$ cat src/rtl/stack_ctrl_pkg.sv
// ---------------------------------------------------------------------------
// stack_ctrl_pkg
// Shared definitions for the return-address stack.
//   - OP_POP / OP_PUSH : control-unit opcodes that raise the pop / push strobes
//   - DEF_DEPTH, DEF_AW: default stack depth and stored return-address width
//   - stackOp_e        : decoded per-cycle stack operation
// ---------------------------------------------------------------------------
package stack_ctrl_pkg;

  localparam logic [5:0] OP_POP  = 6'b101000;
  localparam logic [5:0] OP_PUSH = 6'b101001;

  localparam int DEF_DEPTH = 8;
  localparam int DEF_AW    = 10;

  // STK_REPLACE is a simultaneous push+pop: the top entry is overwritten.
  typedef enum logic [1:0] {
    STK_IDLE,
    STK_PUSH,
    STK_POP,
    STK_REPLACE
  } stackOp_e;

endpackage

$ cat src/rtl/stack_mem.sv
// ---------------------------------------------------------------------------
// stack_mem
// DEPTH x AW register array backing the return-address stack.
// Contents are deliberately not reset; validity is tracked by the owner.
// Ports:
//   i_clk    : clock, write happens on the rising edge
//   i_we     : write enable
//   i_waddr  : write address
//   i_wdata  : write data
//   i_raddr  : asynchronous read address
//   o_rdata  : asynchronous read data
// ---------------------------------------------------------------------------
module stack_mem #(
  parameter int DEPTH = 8,
  parameter int AW    = 10
) (
  input  logic                       i_clk,
  input  logic                       i_we,
  input  logic [$clog2(DEPTH)-1:0]   i_waddr,
  input  logic [AW-1:0]              i_wdata,
  input  logic [$clog2(DEPTH)-1:0]   i_raddr,
  output logic [AW-1:0]              o_rdata
);

  logic [AW-1:0] r_mem [DEPTH];

  // Single synchronous write port.
  always_ff @(posedge i_clk) begin
    if (i_we) begin
      r_mem[i_waddr] <= i_wdata;
    end
  end

  // Read is combinational so a return can use the top entry in its own cycle.
  assign o_rdata = r_mem[i_raddr];

endmodule

$ cat src/rtl/stack_ctrl.sv
// ---------------------------------------------------------------------------
// stack_ctrl
// Return-address stack controller for the CPU call/return path. Owns the
// stack pointer, the sticky error flags and the top-of-stack mux; storage
// lives in stack_mem.
// Ports:
//   i_clk      : system clock
//   i_reset    : asynchronous active-high reset (empties the stack)
//   i_push     : store i_ret_addr this cycle
//   i_pop      : remove top entry this cycle
//   i_ret_addr : return address to store (PC+1)
//   i_clr_err  : synchronous clear of o_ovf / o_unf
//   o_top      : current top entry, combinational, 0 when empty
//   o_count    : number of valid entries
//   o_full     : o_count == DEPTH
//   o_empty    : o_count == 0
//   o_ovf      : sticky overflow flag
//   o_unf      : sticky underflow flag
// ---------------------------------------------------------------------------
module stack_ctrl
  import stack_ctrl_pkg::*;
#(
  parameter int DEPTH = DEF_DEPTH,
  parameter int AW    = DEF_AW
) (
  input  logic                       i_clk,
  input  logic                       i_reset,
  input  logic                       i_push,
  input  logic                       i_pop,
  input  logic [AW-1:0]              i_ret_addr,
  input  logic                       i_clr_err,
  output logic [AW-1:0]              o_top,
  output logic [$clog2(DEPTH):0]     o_count,
  output logic                       o_full,
  output logic                       o_empty,
  output logic                       o_ovf,
  output logic                       o_unf
);

  localparam int PW = $clog2(DEPTH);
  localparam logic [PW:0] FULL_CNT = (PW+1)'(DEPTH);
  localparam logic [PW:0] ONE      = (PW+1)'(1);

  // r_sp points to the next free slot and doubles as the entry count.
  logic [PW:0]    r_sp;
  logic           r_ovf;
  logic           r_unf;

  logic [PW:0]    w_spNext;
  logic [PW:0]    w_topIdx;
  logic           w_full;
  logic           w_empty;
  logic           w_we;
  logic [PW-1:0]  w_waddr;
  logic [AW-1:0]  w_rdata;
  logic           w_setOvf;
  logic           w_setUnf;
  stackOp_e       w_op;

  assign w_full   = (r_sp == FULL_CNT);
  assign w_empty  = (r_sp == '0);
  assign w_topIdx = r_sp - ONE;

  stack_mem #(
    .DEPTH (DEPTH),
    .AW    (AW)
  ) u_mem (
    .i_clk   (i_clk),
    .i_we    (w_we),
    .i_waddr (w_waddr),
    .i_wdata (i_ret_addr),
    .i_raddr (w_topIdx[PW-1:0]),
    .o_rdata (w_rdata)
  );

  // Decode the strobes, then apply the full/empty guards before any pointer
  // move. An empty push+pop degrades to a push that also flags underflow.
  always_comb begin
    w_op     = STK_IDLE;
    w_spNext = r_sp;
    w_we     = 1'b0;
    w_waddr  = '0;
    w_setOvf = 1'b0;
    w_setUnf = 1'b0;

    case ({i_push, i_pop})
      2'b10:   w_op = STK_PUSH;
      2'b01:   w_op = STK_POP;
      2'b11:   w_op = STK_REPLACE;
      default: w_op = STK_IDLE;
    endcase

    case (w_op)
      STK_PUSH: begin
        if (w_full) begin
          w_setOvf = 1'b1;
        end else begin
          w_we     = 1'b1;
          w_waddr  = r_sp[PW-1:0];
          w_spNext = r_sp + ONE;
        end
      end
      STK_POP: begin
        if (w_empty) begin
          w_setUnf = 1'b1;
        end else begin
          w_spNext = r_sp - ONE;
        end
      end
      STK_REPLACE: begin
        w_we = 1'b1;
        if (w_empty) begin
          w_setUnf = 1'b1;
          w_waddr  = '0;
          w_spNext = ONE;
        end else begin
          w_waddr  = w_topIdx[PW-1:0];
        end
      end
      default: begin
      end
    endcase
  end

  // Pointer and sticky flags; a new error event outranks a same-cycle clear.
  always_ff @(posedge i_clk or posedge i_reset) begin
    if (i_reset) begin
      r_sp  <= '0;
      r_ovf <= 1'b0;
      r_unf <= 1'b0;
    end else begin
      r_sp  <= w_spNext;
      r_ovf <= w_setOvf | (r_ovf & ~i_clr_err);
      r_unf <= w_setUnf | (r_unf & ~i_clr_err);
    end
  end

  assign o_top   = w_empty ? '0 : w_rdata;
  assign o_count = r_sp;
  assign o_full  = w_full;
  assign o_empty = w_empty;
  assign o_ovf   = r_ovf;
  assign o_unf   = r_unf;

endmodule

$ cat config.mk
export PLATFORM = asap7
export DESIGN_NAME = stack_ctrl
export DESIGN_NICKNAME = d
export VERILOG_FILES = /design/src/rtl/stack_ctrl_pkg.sv /design/src/rtl/stack_mem.sv /design/src/rtl/stack_ctrl.sv
export SDC_FILE = /design/constraint.sdc
export NUM_CORES = 1
export LEC_CHECK = 0
export BUFFER_PORTS_ARGS = -buffer_cell BUFx2_ASAP7_75t_R
export CORE_MARGIN = 3
export CORE_UTILIZATION = 60
export CORNER = TC
export DETAILED_ROUTE_END_ITERATION = 10
export PLACE_DENSITY = 0.84
export REMOVE_ABC_BUFFERS = 1
export SLEW_MARGIN = 25
export SYNTH_ARGS = -nofsm -noshare
export SYNTH_HDL_FRONTEND = slang
export SYNTH_SLANG_ARGS = --single-unit
$ cat constraint.sdc
# times in ps, capacitances in fF
create_clock -name i_clk -period 488 [get_ports i_clk]
set_input_delay 97.6 -clock i_clk [delete_from_list [all_inputs] [get_ports i_clk]]
set_output_delay 97.6 -clock i_clk [all_outputs]
set_load 0.5 [all_outputs]
==> run summary <==
clk slew on worst S/H paths: 40 ps
RSZ-0062 raised after global routing: no
pin count of the biggest net entering global routing: 28
IO Count: 33
core footprint: 109 um2
drc violations: 0
Fin Clk Skew: 5.30 ps
Worst Setup End Kind: output pin
CTS buffer count: 9
M2 wire length: 573 um
Startpoint Class: flip-flop
required time worst endpoint: 390 ps
DR iter-0 viols: 127
area delta synth->final: 4.42%
CTS tree: done
CP arrival: 374 ps
number of setup violations in the final report: 0
Setup Buffers After CTS: 0
first-pass GRT wire length: 2180 um
Max-cap violations: 0
row cnt: 38
Slew Limit Fails: 0
vias in the first global route: 4090
fin crit share: 96.7%
synth top area cells: DFFHQNx1 34%, AO211x2 10%, OA21x2 9.2%
clk buf depth: 2
drt wl/cell: 2.37 um
Routed Antenna Nets: 0
fmax: 2120 MHz
WL final: 1430 um
DR pass1 iterations: 4
Pwr Total: 0.00110 W
Syn Area/Cell: 0.134 um2
setup slack, reg-to-reg: 109 ps
Slew @ Worst Pin: 186 ps
Remaining Overflow, GRT: 0
Detailed Place HPWL: 992 um
M3 wire len: 658 um
Levels on crit path: 6
port bufs: 32
post-route setup TNS: 0 ps
Num Clock Sinks: 86
Die Y: 16.6 um
Netlist cell types: 36
Die Area: 277 um2
crit path cell chain: BUFx3, NOR2x1, AO32x1, AO21x1, AOI211x1, BUFx2
P per Cell Area: 15600 nW/um2
Synth Register Bits: 86
Syn Inst Count: 509
Seq/Total Area, Yosys: 37.7%
insertion delay of the later-clocked pin in the worst-skew pair: 68 ps
Fin. Hold Viols: 0
CTS H-tree depth: 3
Nets: 535
clk root buf: BUFx2
Slew Limit Headroom: 42.0%
WL M4: 175 um
crit path max-delay cell type: DFFASRHQNx1
final period demand of the worst path: 472 ps
diodes inserted: 0
delay of the slowest critical-path stage: 81 ps
Via density: 7.73
Die Width: 16.6 um
most frequent cells in the layout: 80 x DFFHQNx1, 61 x OA21x2, 53 x INVx1
GR Util All Layers: 5.99%
proportion of layout cells with a drive suffix above 1: 35.8%
outcome: finished clean
post-CTS resize count: 0
leakage power: 55.3 nW
cells on worst reg2reg path: 5
Synth area leader: DFFHQNx1
Placer Congestion: 0.572
Worst Setup Path Type: flip-flop to output pin
Worst Hold Class: primary input to asynchronous set/reset pin
Synth warnings: 1
Peak VDD IR: 7.03 mV
Hold-fix buffers, CTS: 0
vias: 4643
WP buf/inv: 2
Synth top area share: 34.3%
commonest non-fill, non-tap cell in the layout: DFFHQNx1
CP Max Fanout: 25
Initial Util: 62.6%
Crit path max-delay family: compound AO/OA/AOI/OAI gates
Mapped Area: 68.0 um2
through the flow:
step	cell area [um2]	std cells	hold WS, ps	util [%]	worst slack, ps
global placement	69.2	581	51.2	63.7	104
floorplan	63.9	465	49.3	-	15.7
detailed placement	69.2	581	50.8	63.7	98.6
global route	71.0	601	26.8	65.4	4.27
CTS	70.5	597	29.0	65.0	15.5
finish	71.0	601	31.5	65.4	16.2
cell usage after synthesis:
master	number
AOI21x1	4
AND4x1	12
OR4x1	4
NOR2x2	1
TIEHIx1	1
OA22x2	1
NOR2x1	11
INVx2	5
DFFHQNx1	80
XNOR2x2	1
INVx1	53
OAI21x1	7
DFFASRHQNx1	6
AO21x1	39
OA211x2	3
AND3x1	17
NAND2x1	28
OR2x2	10
BUFx6f	7
AND3x2	1
AOI211x1	11
AND2x2	12
OR5x1	1
BUFx3	15
AO32x1	10
XNOR2x1	1
AND4x2	1
OAI22x1	1
INVx3	1
AO211x2	30
AND5x2	1
BUFx2	27
AO22x1	1
XOR2x1	1
OR3x1	44
OA21x2	61
power breakdown:
group / leakage [nW] / switching, W / total, W / internal (W)
combinational: 34.6 / 0.000250 / 0.000528 / 0.000279
clock: 1.47 / 0.0000708 / 0.000110 / 0.0000389
sequential: 19.2 / 0.0000707 / 0.000467 / 0.000396
sequential cells by signal (all words and copies together), names as in the netlist:
signal,count
o_count,4
o_ovf,1
o_unf,1
u_mem.r_mem,80
area by class of cell:
class / count / area, um2
fillers: 551 / 37.6
multi-input cells: 314 / 35.4
flip-flops and latches: 86 / 25.6
repair buffers: 44 / 3.50
inverters: 59 / 2.68
well taps: 76 / 2.22
clock buffers: 14 / 1.20
tie cells: 6 / 0.262
clock inverters: 2 / 0.175
kinds of logic (layout without fill, tap and decap cells):
kind of cell / after synthesis / count (layout) / share of synthesized area [%]
AO/OA/AOI/OAI: 168 / 168 / 32.0
AND/OR/NAND/NOR: 143 / 143 / 19.2
buffers and inverters: 108 / 119 / 10.3
flip-flops: 86 / 86 / 37.7
XOR/XNOR: 3 / 3 / 0.750
other: 1 / 6 / 0.0643
per-layer routing:
layer,share of wire [%],vias to the layer above,global-route usage [%]
M1,-,1770,-
M2,40,2516,14.1
M3,46,334,11.3
M4,12,23,2.74
M5,1.2,0,0.960
M6,0,0,0
M7,0,-,0
final timing paths:
path | start | end
worst min register to register | u_mem.r_mem[1][4]$_DFFE_PP_ | u_mem.r_mem[1][4]$_DFFE_PP_
worst min-delay path | i_reset | o_unf$_DFF_PP0_
worst max-delay path | o_count[1]$_DFFE_PP0P_ | o_top[7]
worst max register to register | o_count[2]$_DFFE_PP0P_ | u_mem.r_mem[3][3]$_DFFE_PP_
min in group i_clk | i_clr_err | o_ovf$_DFF_PP0_
max in group asynchronous | i_reset | o_count[1]$_DFFE_PP0P_
worst register-to-register path, stage by stage (launching register included):
cell and delay, ps:
DFFASRHQNx1 103, BUFx3 53, INVx3 27, OR4x1 82, AOI21x1 65, OA21x2 37
No activity file was read; power rests on OpenSTA's default activity.
